This design was run with modified .lib files in place of the original ASAP7 PDK's. Gate delays, capacitances and power were changed (see the excerpt below), so these are not the results of the original ASAP7. The PDK's .lef, .gds and wire RC files are unchanged.

File: config.mk
export PLATFORM = asap7
export DESIGN_NAME = servo_pwm_array
export DESIGN_NICKNAME = d
export VERILOG_FILES = /design/src/rtl/servo_pwm_array.sv
export SDC_FILE = /design/constraint.sdc
export NUM_CORES = 2
export LEC_CHECK = 0
export BC_NLDM_LIB_FILES = /design/modified/asap7sc7p5t_AO_RVT_FF_nldm_211120.lib /design/modified/asap7sc7p5t_INVBUF_RVT_FF_nldm_220122.lib /design/modified/asap7sc7p5t_OA_RVT_FF_nldm_211120.lib /design/modified/asap7sc7p5t_SIMPLE_RVT_FF_nldm_211120.lib /design/modified/asap7sc7p5t_SEQ_RVT_FF_nldm_220123.lib
export BUFFER_PORTS_ARGS = -buffer_cell BUFx4_ASAP7_75t_R
export CORE_ASPECT_RATIO = 1.4
export CORE_MARGIN = 1
export CORE_UTILIZATION = 48
export CORNER = BC
export CTS_BUF_LIST = BUFx16f_ASAP7_75t_R
export DETAILED_ROUTE_END_ITERATION = 12
export PLACE_DENSITY = 0.66
export SLEW_MARGIN = 0
export SYNTH_ARGS = -nofsm -noshare
export SYNTH_HDL_FRONTEND = slang
export SYNTH_SLANG_ARGS = --single-unit
export TNS_END_PERCENT = 5
File: constraint.sdc
# times in ps, capacitances in fF
create_clock -name clk -period 1570 [get_ports clk]
set_input_delay 392.5 -clock clk [delete_from_list [all_inputs] [get_ports clk]]
set_output_delay 392.5 -clock clk [all_outputs]
set_load 1 [all_outputs]
File: src/rtl/servo_pwm_array.sv
// Multi-channel hobby-servo PWM generator sharing one frame counter; widths update only at frame boundaries.
// Optional feature: define SERVO_SLEW_EN to rate-limit angle changes to SLEW_STEP per frame.
module servo_pwm_array #(
   parameter int unsigned NUM_CH        = 4,
   parameter int unsigned PERIOD_CYCLES = 1000000,
   parameter int unsigned MIN_PULSE     = 50000,
   parameter int unsigned MAX_PULSE     = 100000,
   parameter int unsigned ANGLE_W       = 8,
   parameter int unsigned MAX_ANGLE     = 180,
   parameter int unsigned SLEW_STEP     = 2
) (
   input  logic                        clk,
   input  logic                        rst_n,
   input  logic [NUM_CH*ANGLE_W-1:0]   angle_in,
   input  logic [NUM_CH-1:0]           angle_valid,
   input  logic [NUM_CH-1:0]           enable,
   output logic [NUM_CH-1:0]           pwm_out,
   output logic                        frame_tick,
   output logic [NUM_CH-1:0]           settled
);

   localparam int unsigned CNT_W  = $clog2(PERIOD_CYCLES);
   localparam int unsigned SPAN   = MAX_PULSE - MIN_PULSE;
   localparam int unsigned PROD_W = ANGLE_W + $clog2(SPAN + 1);

   localparam logic [CNT_W-1:0]   LAST_CNT  = CNT_W'(PERIOD_CYCLES - 1);
   localparam logic [CNT_W-1:0]   MIN_W     = CNT_W'(MIN_PULSE);
   localparam logic [ANGLE_W-1:0] ANGLE_MAX = ANGLE_W'(MAX_ANGLE);
   localparam logic [PROD_W-1:0]  SPAN_P    = PROD_W'(SPAN);
   localparam logic [PROD_W-1:0]  DIV_P     = PROD_W'(MAX_ANGLE);

`ifdef SERVO_SLEW_EN
   localparam int unsigned STEP_LIM = SLEW_STEP;
`else
   // A limit no smaller than MAX_ANGLE never binds, so current jumps straight to target.
   localparam int unsigned STEP_LIM = (SLEW_STEP > MAX_ANGLE) ? SLEW_STEP : MAX_ANGLE;
`endif
   localparam logic [ANGLE_W-1:0] STEP_A = ANGLE_W'(STEP_LIM);

   logic [CNT_W-1:0] cnt_q, cnt_d;
   logic             tick_q, tick_d;
   logic             boundary;

   always_comb begin
      boundary = (cnt_q == LAST_CNT);
      cnt_d    = boundary ? '0 : cnt_q + CNT_W'(1);
      tick_d   = boundary;
   end

   always_ff @(posedge clk or negedge rst_n) begin
      if (!rst_n) begin
         cnt_q  <= '0;
         tick_q <= 1'b0;
      end else begin
         cnt_q  <= cnt_d;
         tick_q <= tick_d;
      end
   end

   assign frame_tick = tick_q;

   for (genvar k = 0; k < NUM_CH; k++) begin : g_ch
      logic [ANGLE_W-1:0] field;
      logic [ANGLE_W-1:0] tgt_q, tgt_d;
      logic [ANGLE_W-1:0] cur_q, cur_d;
      logic [ANGLE_W-1:0] nxt_cur;
      logic [ANGLE_W-1:0] diff;
      logic [PROD_W-1:0]  prod;
      logic [PROD_W-1:0]  quot;
      logic [CNT_W-1:0]   width_q, width_d;
      logic               en_q, en_d;
      logic               pwm_q, pwm_d;
      logic               settled_q, settled_d;

      always_comb begin
         field = angle_in[k*ANGLE_W +: ANGLE_W];
         tgt_d = tgt_q;
         if (angle_valid[k]) begin
            tgt_d = (field > ANGLE_MAX) ? ANGLE_MAX : field;
         end

         // Step uses the target held before this cycle, so a same-cycle load waits a frame.
         if (tgt_q >= cur_q) begin
            diff    = tgt_q - cur_q;
            nxt_cur = (32'(diff) > STEP_LIM) ? cur_q + STEP_A : tgt_q;
         end else begin
            diff    = cur_q - tgt_q;
            nxt_cur = (32'(diff) > STEP_LIM) ? cur_q - STEP_A : tgt_q;
         end

         prod = PROD_W'(nxt_cur) * SPAN_P;
         quot = prod / DIV_P;

         cur_d   = boundary ? nxt_cur : cur_q;
         width_d = boundary ? MIN_W + CNT_W'(quot) : width_q;
         en_d    = boundary ? enable[k] : en_q;

         pwm_d     = en_q && (cnt_q < width_q);
         settled_d = (cur_q == tgt_q);
      end

      always_ff @(posedge clk or negedge rst_n) begin
         if (!rst_n) begin
            tgt_q     <= '0;
            cur_q     <= '0;
            width_q   <= '0;
            en_q      <= 1'b0;
            pwm_q     <= 1'b0;
            settled_q <= 1'b1;
         end else begin
            tgt_q     <= tgt_d;
            cur_q     <= cur_d;
            width_q   <= width_d;
            en_q      <= en_d;
            pwm_q     <= pwm_d;
            settled_q <= settled_d;
         end
      end

      assign pwm_out[k] = pwm_q;
      assign settled[k] = settled_q;
   end

endmodule

File: asap7_excerpts/config.mk
# Some lines of asap7/config.mk
# The design's config.mk overrides what is set with ?=.
export DONT_USE_CELLS          = *x1p*_ASAP7* *xp*_ASAP7*
export DONT_USE_CELLS          += SDF* ICG*
export IO_PLACER_H             ?= M4
export IO_PLACER_V             ?= M5
export PLACE_DENSITY ?= 0.60
export MIN_ROUTING_LAYER       ?= M2
export MIN_CLK_ROUTING_LAYER   ?= M4
export MAX_ROUTING_LAYER       ?= M7
File: asap7_excerpts/tech.lef
# Some lines of asap7/lef/asap7_tech_1x_201209.lef
LAYER M1
  TYPE ROUTING ;
  DIRECTION VERTICAL ;
  PITCH 0.036 ;
  WIDTH 0.018 ;
END M1
LAYER M2
  TYPE ROUTING ;
  DIRECTION HORIZONTAL ;
  WIDTH 0.018 ;
  PITCH 0.045 0.036 ;
END M2
LAYER M3
  TYPE ROUTING ;
  DIRECTION VERTICAL ;
  PITCH 0.036 ;
  WIDTH 0.018 ;
END M3
LAYER M4
  TYPE ROUTING ;
  DIRECTION HORIZONTAL ;
  PITCH 0.048 ;
  WIDTH 0.024 ;
END M4
LAYER M5
  TYPE ROUTING ;
  DIRECTION VERTICAL ;
  PITCH 0.048 ;
  WIDTH 0.024 ;
END M5
LAYER M6
  TYPE ROUTING ;
  DIRECTION HORIZONTAL ;
  PITCH 0.064 ;
  WIDTH 0.032 ;
END M6
LAYER M7
  TYPE ROUTING ;
  DIRECTION VERTICAL ;
  PITCH 0.064 ;
  WIDTH 0.032 ;
  TYPE ROUTING ;
  DIRECTION VERTICAL ;
END M7
# Some lines of asap7/lef/asap7sc7p5t_28_R_1x_220121a.lef
SITE asap7sc7p5t
  CLASS CORE ;
  SIZE 0.054 BY 0.270 ;
END asap7sc7p5t
File: asap7_excerpts/setRC.tcl
# Some lines of asap7/setRC.tcl
# kohm/um and fF/um, for estimates until the routed wires are extracted.
set_layer_rc -layer M2 -resistance 4.62311E-02 -capacitance 1.84542E-01
set_layer_rc -layer M3 -resistance 3.63251E-02 -capacitance 1.53955E-01
set_layer_rc -layer M4 -resistance 2.03083E-02 -capacitance 1.89434E-01
set_layer_rc -layer M5 -resistance 1.93005E-02 -capacitance 1.71593E-01
set_layer_rc -layer M6 -resistance 1.18619E-02 -capacitance 1.76146E-01
set_layer_rc -layer M7 -resistance 1.25311E-02 -capacitance 1.47030E-01
set_wire_rc -signal -resistance 3.23151E-02 -capacitance 1.73323E-01
set_wire_rc -clock -resistance 5.13971E-02 -capacitance 1.44549E-01
File: asap7_excerpts/modified/cells.lib
/* modified .lib (not the original values) */
/* Excerpt of the modified library that the flow read. It holds, for a selection of cell families,
   the type with the most total area after synthesis. It also covers part of the worst setup path
   after synthesis. Some of that path's arcs have their delay table, with only the index points near
   the path's slews and loads. Where several tables fit an arc's edges, the slowest sets its delay;
   tables that set no delay on this path are left out. Further tables are examples, with their first
   few index points only. All files have the units and conditions of the first. Everything else is
   left out. */
/* /design/modified/asap7sc7p5t_AO_RVT_FF_nldm_211120.lib (modified) */
library (asap7sc7p5t_AO_RVT_FF_nldm_211120) {
  delay_model : table_lookup;
  capacitive_load_unit (1,ff);
  leakage_power_unit : "1pW";
  time_unit : "1ps";
  voltage_unit : "1V";
  input_threshold_pct_fall : 50;
  input_threshold_pct_rise : 50;
  nom_voltage : 0.77;
  output_threshold_pct_fall : 50;
  output_threshold_pct_rise : 50;
  slew_lower_threshold_pct_fall : 10;
  slew_lower_threshold_pct_rise : 10;
  slew_upper_threshold_pct_fall : 90;
  slew_upper_threshold_pct_rise : 90;
  lu_table_template (delay_template_7x7_x1) {
    variable_1 : input_net_transition;
    variable_2 : total_output_net_capacitance;
  }
  cell (AO21x1_ASAP7_75t_R) {
    area : 0.08748;
    leakage_power () {
      value : 41.0076;
    }
    pin (Y) {
      direction : output;
      function : "(A1 * A2) + (B)";
    }
    pin (A1) {
      direction : input;
      capacitance : 0.520807;
      rise_capacitance : 0.520807;
      fall_capacitance : 0.513741;
    }
    pin (A2) {
      direction : input;
      capacitance : 0.532705;
      rise_capacitance : 0.532705;
      fall_capacitance : 0.532561;
    }
    pin (B) {
      direction : input;
      capacitance : 0.532949;
      rise_capacitance : 0.526527;
      fall_capacitance : 0.532949;
    }
  }
  cell (AO32x1_ASAP7_75t_R) {
    area : 0.11664;
    pin (Y) {
      direction : output;
      function : "(A1 * A2 * A3) + (B1 * B2)";
      timing () {
        related_pin : "B2";
        timing_sense : positive_unate;
        timing_type : combinational;
        when : "(A1 * A2 * !A3 * B1)";
        cell_fall (delay_template_7x7_x1) {
          index_1 ("5, 10, 20, 40");
          index_2 ("0.72, 1.44, 2.88, 5.76");
          values ( \
            "19.2732, 21.5521, 25.3422, 32.0031", \
            "20.5752, 22.8631, 26.6439, 33.3098", \
            "23.4642, 25.7334, 29.5328, 36.1968", \
            "28.8623, 31.1282, 35.0608, 41.6828" \
          );
        }
      }
    }
    pin (A1) {
      direction : input;
      capacitance : 0.466984;
      rise_capacitance : 0.462868;
      fall_capacitance : 0.466984;
    }
    pin (A2) {
      direction : input;
      capacitance : 0.394579;
      rise_capacitance : 0.394579;
      fall_capacitance : 0.391766;
    }
    pin (A3) {
      direction : input;
      capacitance : 0.434656;
      rise_capacitance : 0.434656;
      fall_capacitance : 0.431619;
    }
    pin (B1) {
      direction : input;
      capacitance : 0.408164;
      rise_capacitance : 0.407534;
      fall_capacitance : 0.408164;
    }
    pin (B2) {
      direction : input;
      capacitance : 0.372195;
      rise_capacitance : 0.372195;
      fall_capacitance : 0.367882;
    }
  }
}
/* /design/modified/asap7sc7p5t_INVBUF_RVT_FF_nldm_220122.lib (modified) */
library (asap7sc7p5t_INVBUF_RVT_FF_nldm_211120) {
  lu_table_template (delay_template_7x7_x1) {
    variable_1 : input_net_transition;
    variable_2 : total_output_net_capacitance;
  }
  cell (BUFx2_ASAP7_75t_R) {
    area : 0.0729;
    leakage_power () {
      value : 51.3174;
    }
    pin (Y) {
      direction : output;
      function : "A";
      timing () {
        related_pin : "A";
        timing_sense : positive_unate;
        timing_type : combinational;
        cell_fall (delay_template_7x7_x1) {
          index_1 ("10, 20, 40");
          index_2 ("2.88, 5.76, 11.52, 23.04");
          values ( \
            "16.9002, 20.6107, 27.4118, 40.6159", \
            "19.9718, 23.6849, 30.4447, 43.6416", \
            "24.758, 28.5978, 35.4463, 48.66" \
          );
        }
      }
    }
    pin (A) {
      direction : input;
      capacitance : 0.478945;
      rise_capacitance : 0.478945;
      fall_capacitance : 0.478666;
    }
  }
  cell (INVx1_ASAP7_75t_R) {
    area : 0.04374;
    leakage_power () {
      value : 18.2651;
    }
    pin (Y) {
      direction : output;
      function : "!A";
      timing () {
        related_pin : "A";
        timing_sense : negative_unate;
        timing_type : combinational;
        cell_rise (delay_template_7x7_x1) {
          index_1 ("5, 10");
          index_2 ("0.72, 1.44");
          values ( \
            "3.03736, 4.19227", \
            "3.90171, 5.17572" \
          );
        }
      }
    }
    pin (A) {
      direction : input;
      capacitance : 0.670042;
      rise_capacitance : 0.670004;
      fall_capacitance : 0.670042;
    }
  }
}
/* /design/modified/asap7sc7p5t_OA_RVT_FF_nldm_211120.lib (modified) */
library (asap7sc7p5t_OA_RVT_FF_nldm_211120) {
  lu_table_template (delay_template_7x7_x1) {
    variable_1 : input_net_transition;
    variable_2 : total_output_net_capacitance;
  }
  cell (OA21x2_ASAP7_75t_R) {
    area : 0.10206;
    leakage_power () {
      value : 52.0929;
    }
    pin (Y) {
      direction : output;
      function : "(A1 * B) + (A2 * B)";
      timing () {
        related_pin : "A2";
        timing_sense : positive_unate;
        timing_type : combinational;
        cell_rise (delay_template_7x7_x1) {
          index_1 ("5, 10, 20");
          index_2 ("1.44, 2.88");
          values ( \
            "13.845, 16.1559", \
            "15.0993, 17.4098", \
            "17.5801, 19.8846" \
          );
        }
      }
    }
    pin (A1) {
      direction : input;
      capacitance : 0.649275;
      rise_capacitance : 0.640626;
      fall_capacitance : 0.649275;
    }
    pin (A2) {
      direction : input;
      capacitance : 0.680915;
      rise_capacitance : 0.680915;
      fall_capacitance : 0.680842;
    }
    pin (B) {
      direction : input;
      capacitance : 0.668137;
      rise_capacitance : 0.668137;
      fall_capacitance : 0.660715;
    }
  }
}
/* /design/modified/asap7sc7p5t_SIMPLE_RVT_FF_nldm_211120.lib (modified) */
library (asap7sc7p5t_SIMPLE_RVT_FF_nldm_250407) {
  lu_table_template (delay_template_7x7) {
    variable_1 : input_net_transition;
    variable_2 : total_output_net_capacitance;
  }
  power_lut_template (power_template_7x7) {
    variable_1 : input_transition_time;
    variable_2 : total_output_net_capacitance;
  }
  cell (AND2x2_ASAP7_75t_R) {
    area : 0.08748;
    cell_leakage_power : 38.3836;
    leakage_power () {
      value : 38.3836;
    }
    pin (Y) {
      direction : output;
      function : "(A * B)";
    }
    pin (A) {
      direction : input;
      capacitance : 0.412835;
      rise_capacitance : 0.412835;
      fall_capacitance : 0.404592;
    }
    pin (B) {
      direction : input;
      capacitance : 0.421218;
      rise_capacitance : 0.420581;
      fall_capacitance : 0.421218;
    }
  }
  cell (AND3x1_ASAP7_75t_R) {
    area : 0.08748;
    pin (Y) {
      direction : output;
      function : "(A * B * C)";
      timing () {
        related_pin : "B";
        timing_sense : positive_unate;
        timing_type : combinational;
        cell_rise (delay_template_7x7) {
          index_1 ("5, 10");
          index_2 ("1.44, 2.88");
          values ( \
            "13.9514, 17.1546", \
            "14.6272, 17.8336" \
          );
        }
      }
    }
    pin (A) {
      direction : input;
      capacitance : 0.476925;
      rise_capacitance : 0.476268;
      fall_capacitance : 0.476925;
    }
    pin (B) {
      direction : input;
      capacitance : 0.447086;
      rise_capacitance : 0.447086;
      fall_capacitance : 0.438931;
    }
    pin (C) {
      direction : input;
      capacitance : 0.471154;
      rise_capacitance : 0.471154;
      fall_capacitance : 0.462439;
    }
  }
  cell (MAJx2_ASAP7_75t_R) {
    area : 0.13122;
    cell_leakage_power : 60.8962;
    leakage_power () {
      value : 60.8962;
    }
    pin (Y) {
      direction : output;
      function : "(A * B) + (A * C) + (B * C)";
      timing () {
        related_pin : "A";
        timing_sense : positive_unate;
        timing_type : combinational;
        cell_rise (delay_template_7x7) {
          index_1 ("5, 10");
          index_2 ("1.44, 2.88, 5.76");
          values ( \
            "10.2149, 11.7953, 14.4989", \
            "11.1027, 12.6807, 15.3777" \
          );
        }
      }
    }
    pin (A) {
      direction : input;
      capacitance : 0.726098;
      rise_capacitance : 0.726098;
      fall_capacitance : 0.725761;
    }
    pin (B) {
      direction : input;
      capacitance : 1.37577;
      rise_capacitance : 1.36362;
      fall_capacitance : 1.37577;
    }
    pin (C) {
      direction : input;
      capacitance : 1.18477;
      rise_capacitance : 1.18196;
      fall_capacitance : 1.18477;
    }
  }
  cell (NAND2x1_ASAP7_75t_R) {
    area : 0.08748;
    cell_leakage_power : 39.4323;
    leakage_power () {
      value : 39.4323;
    }
    pin (Y) {
      direction : output;
      function : "(!A) + (!B)";
      timing () {
        related_pin : "A";
        timing_sense : negative_unate;
        timing_type : combinational;
        cell_rise (delay_template_7x7) {
          index_1 ("5, 10, 20");
          index_2 ("0.72, 1.44, 2.88");
          values ( \
            "5.04071, 6.34218, 8.87204", \
            "6.10609, 7.41533, 9.96242", \
            "7.9913, 9.54908, 12.1966" \
          );
        }
      }
      internal_power () {
        related_pin : "B";
        rise_power (power_template_7x7) {
          index_1 ("5, 10, 20");
          index_2 ("0.72, 1.44, 2.88");
          values ( \
            "0.292661, 0.319973, 0.344963", \
            "0.266924, 0.29062, 0.318182", \
            "0.257825, 0.272001, 0.291019" \
          );
        }
      }
    }
    pin (A) {
      direction : input;
      capacitance : 0.992662;
      rise_capacitance : 0.992662;
      fall_capacitance : 0.961685;
    }
    pin (B) {
      direction : input;
      capacitance : 0.994106;
      rise_capacitance : 0.992625;
      fall_capacitance : 0.994106;
    }
  }
  cell (NOR2x1_ASAP7_75t_R) {
    area : 0.08748;
    cell_leakage_power : 25.2301;
    leakage_power () {
      value : 25.2301;
    }
    pin (Y) {
      direction : output;
      function : "(!A * !B)";
      timing () {
        related_pin : "B";
        timing_sense : negative_unate;
        timing_type : combinational;
        cell_rise (delay_template_7x7) {
          index_1 ("20, 40");
          index_2 ("0.72, 1.44");
          values ( \
            "6.47431, 8.45078", \
            "8.15605, 10.7251" \
          );
        }
      }
    }
    pin (A) {
      direction : input;
      capacitance : 1.08944;
      rise_capacitance : 1.05275;
      fall_capacitance : 1.08944;
    }
    pin (B) {
      direction : input;
      capacitance : 1.10419;
      rise_capacitance : 1.10419;
      fall_capacitance : 1.10223;
    }
  }
  cell (OR2x2_ASAP7_75t_R) {
    area : 0.08748;
    pin (Y) {
      direction : output;
      function : "(A) + (B)";
      timing () {
        related_pin : "B";
        timing_sense : positive_unate;
        timing_type : combinational;
        cell_rise (delay_template_7x7) {
          index_1 ("10, 20, 40");
          index_2 ("1.44, 2.88");
          values ( \
            "13.8396, 15.9975", \
            "16.3938, 18.5492", \
            "19.9485, 22.1622" \
          );
        }
      }
    }
    pin (A) {
      direction : input;
      capacitance : 0.539672;
      rise_capacitance : 0.52782;
      fall_capacitance : 0.539672;
    }
    pin (B) {
      direction : input;
      capacitance : 0.537719;
      rise_capacitance : 0.537719;
      fall_capacitance : 0.537183;
    }
  }
  cell (OR3x1_ASAP7_75t_R) {
    area : 0.08748;
    cell_leakage_power : 40.0437;
    leakage_power () {
      value : 40.0437;
    }
    pin (Y) {
      direction : output;
      function : "(A) + (B) + (C)";
    }
    pin (A) {
      direction : input;
      capacitance : 0.614473;
      rise_capacitance : 0.614473;
      fall_capacitance : 0.613319;
    }
    pin (B) {
      direction : input;
      capacitance : 0.576396;
      rise_capacitance : 0.565372;
      fall_capacitance : 0.576396;
    }
    pin (C) {
      direction : input;
      capacitance : 0.607492;
      rise_capacitance : 0.595173;
      fall_capacitance : 0.607492;
    }
  }
  cell (TIEHIx1_ASAP7_75t_R) {
    area : 0.04374;
    cell_leakage_power : 0.631338;
    leakage_power () {
      value : 0.631338;
    }
    pin (H) {
      direction : output;
      function : "1";
    }
  }
  cell (XNOR2x2_ASAP7_75t_R) {
    area : 0.16038;
    cell_leakage_power : 91.0754;
    leakage_power () {
      value : 91.0754;
    }
    pin (Y) {
      direction : output;
      function : "(A * B) + (!A * !B)";
      internal_power () {
        related_pin : "B";
        rise_power (power_template_7x7) {
          index_1 ("5, 10, 20");
          index_2 ("1.44, 2.88");
          values ( \
            "1.60157, 1.62685", \
            "1.58628, 1.61004", \
            "1.577, 1.60124" \
          );
        }
      }
    }
    pin (A) {
      direction : input;
      capacitance : 1.04977;
      rise_capacitance : 1.04356;
      fall_capacitance : 1.04977;
    }
    pin (B) {
      direction : input;
      capacitance : 0.98391;
      rise_capacitance : 0.98391;
      fall_capacitance : 0.89067;
    }
  }
  cell (XOR2x2_ASAP7_75t_R) {
    area : 0.16038;
    pin (Y) {
      direction : output;
      function : "(A * !B) + (!A * B)";
      timing () {
        related_pin : "B";
        timing_sense : non_unate;
        timing_type : combinational;
        cell_rise (delay_template_7x7) {
          index_1 ("5, 10, 20");
          index_2 ("2.88, 5.76");
          values ( \
            "21.6271, 25.301", \
            "22.9746, 26.6393", \
            "25.4001, 29.0666" \
          );
        }
      }
    }
    pin (A) {
      direction : input;
      capacitance : 0.965951;
      rise_capacitance : 0.891157;
      fall_capacitance : 0.965951;
    }
    pin (B) {
      direction : input;
      capacitance : 1.04929;
      rise_capacitance : 1.04929;
      fall_capacitance : 1.04294;
    }
  }
}
/* /design/modified/asap7sc7p5t_SEQ_RVT_FF_nldm_220123.lib (modified) */
library (asap7sc7p5t_SEQ_RVT_FF_nldm_220123) {
  lu_table_template (delay_template_7x7) {
    variable_1 : input_net_transition;
    variable_2 : total_output_net_capacitance;
  }
  power_lut_template (passive_power_template_7x1) {
    variable_1 : input_transition_time;
  }
  cell (DFFASRHQNx1_ASAP7_75t_R) {
    area : 0.37908;
    leakage_power () {
      value : 80.0818;
    }
    pin (QN) {
      direction : output;
      function : "IQN";
      timing () {
        related_pin : "CLK";
        timing_sense : non_unate;
        timing_type : rising_edge;
        cell_rise (delay_template_7x7) {
          index_1 ("5, 10");
          index_2 ("0.72, 1.44");
          values ( \
            "33.2495, 36.4282", \
            "34.6131, 37.8009" \
          );
        }
      }
    }
    pin (CLK) {
      direction : input;
      capacitance : 0.483026;
      rise_capacitance : 0.483026;
      fall_capacitance : 0.48284;
      internal_power () {
        when : "(!D * !RESETN * !SETN * !QN)";
        rise_power (passive_power_template_7x1) {
          index_1 ("5, 10");
          values ( \
            "0.304395, 0.299991" \
          );
        }
      }
    }
    pin (D) {
      direction : input;
      capacitance : 0.598492;
      rise_capacitance : 0.598492;
      fall_capacitance : 0.595691;
    }
    pin (RESETN) {
      direction : input;
      capacitance : 0.770793;
      rise_capacitance : 0.770793;
      fall_capacitance : 0.768291;
    }
    pin (SETN) {
      direction : input;
      capacitance : 1.11788;
      rise_capacitance : 1.11563;
      fall_capacitance : 1.11788;
    }
    ff (IQN,IQNN) {
      clear : "!SETN";
      clocked_on : "CLK";
      next_state : "!D";
      preset : "!RESETN";
    }
  }
}
The following results are with the modified .lib, not the original.
; Yosys cells after proc, flatten, opt, wreduce, memory -nomap -nowiden
; Index checks and enable logic that the tools add are counted.
[op_classes]
n_addsub = 21
mul = 4
div_mod_pow = 4
n_lt_le_gt_ge = 20
n_eq_ne = 5
shift = 0
mux = 17
n_bitwise = 0
reduce_logical = 4
[op_table]
columns = op, count
row1 = two-way mux 8 bit, 16
row2 = "divider 24 x 8 -> 24 bit, second input constant", 4
row3 = "greater-than comparator 8 bit, second input constant", 12
row4 = "adder 16 x 20 -> 20 bit, first input constant", 4
row5 = less-than comparator 20 bit, 4
row6 = "multiplier 8 x 12 -> 20 bit, second input constant", 4
row7 = subtractor 8 bit, 8
row8 = "adder 8 bit, second input constant", 4
row9 = equality test 8 bit, 4
row10 = greater-or-equal comparator 8 bit, 4
row11 = "subtractor 8 bit, second input constant", 4
row12 = "adder 20 x 1 -> 20 bit, second input constant", 1
row13 = "equality test 20 bit, second input constant", 1
row14 = two-way mux 20 bit, 1
row15 = logical AND 1 bit, 4
[totals]
ff_bits = 177
latchBits = 0
mem_bits_rw = 0
romBits = 0
input_bits = 42
output_inout_bits = 9
elab_cells = 101
n_memories = 0

; Longest topological paths before layout
[logic_depth]
depth_word = 7
ltp_mapped = 79
depth_no_buf = 65

; Worst setup path before layout
; OpenSTA, ideal clock, no wires.
[synth_timing]
path_kind = register -> register
from = register g_ch[0].cur_q[2]
to = register g_ch[0].width_q[1]
setup_ps = 13.1
arrival_ps = 1491.2
required_time_ps = 1556.9
setup_slack_ps = 65.7
path_stages_with_launch = 72
n_path_buf = 9
synth_period_minus_slack_ps = 1504.3
cell_sequence = DFFASRHQNx1 > BUFx2 > XNOR2x2 > OA21x2 > OA211x2 > OR3x1 > AO32x1 > AO32x1 > BUFx3 > BUFx2 > NOR2x1 > AOI21x1 > BUFx2 > INVx1 > FAx1 > OA211x2 > OR4x1 > XNOR2x2 > [... 36 more ...] > AO31x2 > AO21x1 > AO211x2 > AND3x1 > AO221x1 > XOR2x2 > AOI211x1 > NOR2x1 > BUFx2 > OR2x2 > OA21x2 > OA222x2 > XOR2x2 > AO221x1 > OA211x2 > AND3x1 > OA21x2 > OA21x2
[synth_via]
elab_chain_len = 7
elab_cells_between_ends = 13
cone_classes = 5 x add/sub / 1 x mul / 1 x div / 3 x order compare / 3 x mux
[synth_lines]
columns = item, line
row1 = "start, declared", 65  ; logic [ANGLE_W-1:0] cur_q, cur_d;
row2 = "start signal, assigned", 112  ; cur_q <= cur_d;
row3 = "subtractor 8 bit, on equally long branches", "87, 84"
row4 = "greater-than comparator 8 bit, on equally long branches", "88, 85"
row5 = "two-way mux 8 bit, on equally long branches", "88, 85"
row6 = two-way mux 8 bit *, 83  ; if (tgt_q >= cur_q) begin
row7 = multiplier 8 x 12 -> 20 bit *, 91  ; prod = PROD_W'(nxt_cur) * SPAN_P;
row8 = divider 24 x 8 -> 24 bit *, 92  ; quot = prod / DIV_P;
row9 = adder 16 x 20 -> 20 bit *, 95  ; width_d = boundary ? MIN_W + CNT_W'(quot) : width_q;
row10 = "end signal, assigned", 113  ; width_q <= width_d;
row11 = "end, declared", 70  ; logic [CNT_W-1:0] width_q, width_d;
; Every way passes the cells marked *; elsewhere a longest branch is shown, timed or not.
; A chain may end at the register's enable or synchronous reset.

; Worst setup path after layout
[layout_timing]
from = register g_ch[3].tgt_q[0]
to = register g_ch[3].width_q[0]
[layout_via]
elab_chain_len = 7
elab_cells_between_ends = 11
cone_classes = 3 x add/sub / 1 x mul / 1 x div / 3 x order compare / 3 x mux
[layout_lines]
columns = item, line
row1 = "start, declared", 64  ; logic [ANGLE_W-1:0] tgt_q, tgt_d;
row2 = "start signal, assigned", 111  ; tgt_q <= tgt_d;
row3 = "subtractor 8 bit, on equally long branches", "87, 84"
row4 = "greater-than comparator 8 bit, on equally long branches", "88, 85"
row5 = "two-way mux 8 bit, on equally long branches", "88, 85"
row6 = two-way mux 8 bit *, 83
row7 = multiplier 8 x 12 -> 20 bit *, 91
row8 = divider 24 x 8 -> 24 bit *, 92
row9 = adder 16 x 20 -> 20 bit *, 95
row10 = "end signal, assigned", 113
row11 = "end, declared", 70
; Marked as above.

; Use of the excerpt's cells after synthesis
[synth_cell_usage]
columns = cell, count, total_area_um2
row1 = XNOR2x2, 393, 63.029
row2 = DFFASRHQNx1, 165, 62.548
row3 = NAND2x1, 433, 37.879
row4 = AO21x1, 404, 35.342
row5 = AND2x2, 391, 34.205
row6 = OA21x2, 278, 28.373
row7 = AND3x1, 218, 19.071
row8 = OR3x1, 211, 18.458
row9 = XOR2x2, 109, 17.481
row10 = NOR2x1, 183, 16.009
row11 = MAJx2, 93, 12.203
row12 = INVx1, 277, 12.116
row13 = BUFx2, 158, 11.518
row14 = OR2x2, 118, 10.323
row15 = AO32x1, 55, 6.415
row16 = TIEHIx1, 1, 0.044
row17 = types not in the excerpt (34), 1469, 208.698
row18 = all cells, 4956, 593.712

; Cell delays on the worst setup path before layout
; OpenSTA, ideal clock, no wires.
[synth_path_start]
path_kind = register -> register
launch_clk_at_ps = 0.0
[synth_arcs]
columns = cell, arc, edges, in_slew_ps, load_fF, arc_delay_ps
row1 = DFFASRHQNx1, CLK->QN, rise->rise, 0.0, 0.48, 30.8
row2 = BUFx2, A->Y, rise->rise, 10.6, 7.40, 22.7
row3 = XNOR2x2, A->Y, rise->fall, 24.3, 3.44, 26.5
row4 = OA21x2, B->Y, fall->fall, 11.2, 1.22, 12.9
row5 = OA211x2, A1->Y, fall->fall, 6.9, 1.74, 21.2
row6 = OR3x1, C->Y, fall->fall, 10.9, 0.37, 18.0
row7 = AO32x1, B2->Y, fall->fall, 6.3, 3.35, 26.8
row8 = AO32x1, B2->Y, fall->fall, 19.3, 0.58, 22.8
row9 = BUFx3, A->Y, fall->fall, 7.4, 6.24, 17.3
row10 = BUFx2, A->Y, fall->fall, 13.3, 8.10, 24.4
row11 = NOR2x1, B->Y, fall->rise, 22.5, 1.04, 7.6
row12 = AOI21x1, B->Y, rise->fall, 9.8, 5.12, 13.6
row13 = [... 48 more ...], --, --, --, --, --
row14 = AOI211x1, A2->Y, rise->fall, 17.3, 3.02, 22.7
row15 = NOR2x1, A->Y, fall->rise, 34.3, 4.39, 16.4
row16 = BUFx2, A->Y, rise->rise, 22.5, 8.31, 26.9
row17 = OR2x2, B->Y, rise->rise, 27.1, 1.81, 18.2
row18 = OA21x2, A2->Y, rise->rise, 8.6, 0.64, 13.5
row19 = OA222x2, C1->Y, rise->rise, 5.9, 1.05, 22.5
row20 = XOR2x2, B->Y, rise->rise, 9.1, 3.84, 24.0
row21 = AO221x1, A2->Y, rise->rise, 13.1, 0.47, 18.8
row22 = OA211x2, C->Y, rise->rise, 7.9, 1.47, 18.8
row23 = AND3x1, B->Y, rise->rise, 9.4, 1.57, 14.8
row24 = OA21x2, A2->Y, rise->rise, 10.1, 0.68, 13.9
row25 = OA21x2, A2->Y, rise->rise, 6.0, 0.60, 12.7
[synth_capture]
arrival_ps = 1491.2
required_time_ps = 1556.9
setup_slack_ps = 65.7

The following results are with the modified .lib, not the original.
==> impl_metrics.env <==
export IMPL_status="finished, final reports clean"
export IMPL_final_cells=5452
export IMPL_cp_end_kind="flip-flop"
export IMPL_first_pass_iters=8
export IMPL_crit_family="compound AO/OA/AOI/OAI gates"
export IMPL_cp_start_kind="flip-flop"
export IMPL_synth_avg_cell_area_sq_um=0.1198
export IMPL_ys_flop_type="DFFASRHQNx1"
export IMPL_crit_fanout=19
export IMPL_post_route_drc_count=0
export IMPL_drv_slew=0
export IMPL_required_ps=1605
export IMPL_die_w_um=31.72
export IMPL_die_h_um=43.61
export IMPL_ys_types=50
export IMPL_fin_crit_sh_pct=97.75
export IMPL_grt_max_degree=81
export IMPL_min_period_ps=1535
export IMPL_fp_row_count=153
export IMPL_place_hpwl_mm=10.38
export IMPL_grt_pass1_vias=41939
export IMPL_slew_headroom_pct=42.43
export IMPL_clock_root_buffer="BUFx16f"
export IMPL_layout_common_cells="NAND2x1 (432), AO21x1 (401), XNOR2x2 (393), AND2x2 (391)"
export IMPL_wl_per_cell_um=2.369
export IMPL_slowest_stage="DFFASRHQNx1"
export IMPL_dieArea_sq_mm=0.001384
export IMPL_gp_congestion=0.5955
export IMPL_viasPerCell=8.537
export IMPL_dp_cells=5377
export IMPL_grtUsagem2_pct=22.47
export IMPL_coreArea_sq_mm=0.001225
export IMPL_syn_to_final_growth_pct=3.657
export IMPL_cts_max_level=4
export IMPL_final_common_cell="NAND2x1"
export IMPL_use_m4_pct=1.111
export IMPL_grt_pass1_wl_mm=20.41
export IMPL_drv_cap=0
export IMPL_crit_buf_inv=2
export IMPL_cp_slowest_stage_delay_ps=52
export IMPL_drtIter0Drc=983
export IMPL_synth_seq_area_share_pct=10.54
export IMPL_nFillCells=6632
export IMPL_critPathKind="flip-flop to flip-flop"
export IMPL_cts_sinks=165
export IMPL_ys_ff_latch=165
export IMPL_grt_busiest_layer="M3"
export IMPL_insertion_delay_ps=56
export IMPL_io_buffers=50
export IMPL_initial_utilization_pct=48.48
export IMPL_fin_ws_ps=35.31
export IMPL_num_vias=46542
export IMPL_dp_slack_ps=-11.32
export IMPL_rsz0062_at_grt="true"
export IMPL_postRouteWirelength_mm=12.91
export IMPL_cts_buffer_depth=2
export IMPL_setup_viol=0
export IMPL_io_pins=51
export IMPL_antenna_cells=0
export IMPL_whs_ps=33.75
export IMPL_numCtsBuffers=17
export IMPL_async_flop_share_pct=100.0
export IMPL_finClkSkew_ps=14.51
export IMPL_gr_total_overflow=0
export IMPL_m3_usage_pct=26.73
export IMPL_critPathArrivalTime_ps=1569
export IMPL_timing_fmax_ghz=0.6516
export IMPL_yosys_warnings=1
export IMPL_clk_transition_reported_paths_ps=15
export IMPL_cts_tree="built"
export IMPL_netlist_area_sq_um=593.7
export IMPL_min_delay_start="g_ch[1].en_q$_DFFE_PN0P_"
export IMPL_ant_nets=0
export IMPL_critPathLaunch="g_ch[3].tgt_q[0]$_DFFE_PN0P_"
export IMPL_path_common_cell="OA211x2"
export IMPL_final_nets=5139
export IMPL_final_hold_violation_count=0
export IMPL_worst_pin_slew_ps=184.2
export IMPL_grt_usage_pct=10.85
export IMPL_syn_inst=4956
export IMPL_hp_class="flip-flop to flip-flop"
export IMPL_r2r_start="g_ch[3].tgt_q[0]$_DFFE_PN0P_"
export IMPL_layout_drive_gt1_share_pct=37.72
==> synth_stat cells, types with 46 or more instances <==
master / number / area [sq um]
OR2x2: 118 / 10.32
AND3x1: 218 / 19.07
OAI21x1: 133 / 15.51
AO21x1: 404 / 35.34
BUFx2: 158 / 11.52
AO32x1: 55 / 6.415
OA211x2: 144 / 16.80
AO221x1: 101 / 14.73
AND2x2: 391 / 34.20
NAND3x1: 67 / 10.75
OA21x2: 278 / 28.37
AOI21x1: 157 / 18.31
OA31x2: 53 / 11.59
INVx1: 277 / 12.12
DFFASRHQNx1: 165 / 62.55
OR3x1: 211 / 18.46
AOI211x1: 70 / 12.25
MAJx2: 93 / 12.20
NOR3x1: 48 / 7.698
XOR2x2: 109 / 17.48
NAND2x1: 433 / 37.88
XNOR2x2: 393 / 63.03
OR4x1: 99 / 10.10
AO211x2: 63 / 14.70
AO22x1: 71 / 9.317
AND4x1: 102 / 10.41
AOI221x1: 46 / 9.390
NOR2x1: 183 / 16.01
AOI22x1: 58 / 8.456
==> through the flow <==
step / TNS [ps] / utilization, % / instance area [sq um]
2_1_floorplan: 0 / - / 600.9
3_3_place_gp: -6.527 / 49.26 / 603.2
3_5_place_dp: -11.32 / 49.26 / 603.2
4_1_cts: 0 / 49.97 / 612.0
5_1_grt: -4.696 / 50.25 / 615.4
6_report: 0 / 50.25 / 615.4
==> state kept, by name (all words and copies together) (netlist names) <==
name,count
frame_tick,1
g_ch.width_q,68
g_ch.tgt_q,32
g_ch.pwm_q,4
g_ch.settled_q,4
g_ch.cur_q,32
cnt_q,20
g_ch.en_q,4
==> final cells by class <==
type / instances / area (sq um) / area share (%)
flip-flops and latches: 165 / 62.55 / 10.16
inverters: 284 / 12.57 / 2.042
tie cells: 165 / 7.217 / 1.173
clock buffers: 17 / 5.453 / 0.8860
multi-input cells: 4285 / 500.9 / 81.39
repair buffers: 138 / 12.98 / 2.109
well taps: 383 / 11.17 / 1.815
clock inverters: 15 / 2.595 / 0.4217
==> path summary, 6_finish.rpt <==
check	cells past startpoint	to	slack, ps
max	64	g_ch[3].width_q[0]$_DFFE_PN0P_	35
min	2	g_ch[1].pwm_q$_DFF_PN0_	34
max reg2reg	64	g_ch[3].width_q[0]$_DFFE_PN0P_	35
min reg2reg	2	g_ch[1].pwm_q$_DFF_PN0_	34
max in group asynchronous	3	g_ch[0].width_q[0]$_DFFE_PN0P_	993
min in group asynchronous	1	g_ch[3].cur_q[1]$_DFFE_PN0P_	354
==> worst reg2reg max path: cells and delay by family (launching register included) <==
family	cells	stage delay, ps
AOI/OAI and AO/OA	40	933
xor gates and xnor gates	4	102
adders and majority gates	1	21
buffers and inverters	2	22
DFF	1	52
and+or+nand+nor	17	385
==> layer usage <==
metal  vias to the layer above  routed length [um]
M7                           -                   0
M6                           0                   0
M5                           0                 141
M4                         108                 676
M3                        1809                7523
M2                       26418                4572
M1                       18207                   -
==> logic make-up (layout without fill, tap and decap cells) <==
group	count (synthesis)	count (layout)	synth area share, %
fa+ha+maj	134	134	3.465
flops	165	165	10.54
buf+inv	505	454	5.132
simple gates	1914	1914	30.32
other cells	1	165	0.007367
xor+xnor	504	504	13.62
compound gates	1733	1733	36.92
==> what timing repair did <==
| action | 4_1_cts | 5_1_grt |
|---|---|---|
| gates resized for setup | 2 | 6 |
| pin swaps | 1 | 13 |
| endpoints found under the setup margin | 2 | 13 |
| hold buffers | 0 | 0 |
| hold endpoints to repair | 0 | 0 |
| setup buffers | 6 | 37 |
Power is not shown: default switching activity piles up to over one toggle a cycle in this logic, so the estimate is an artifact.
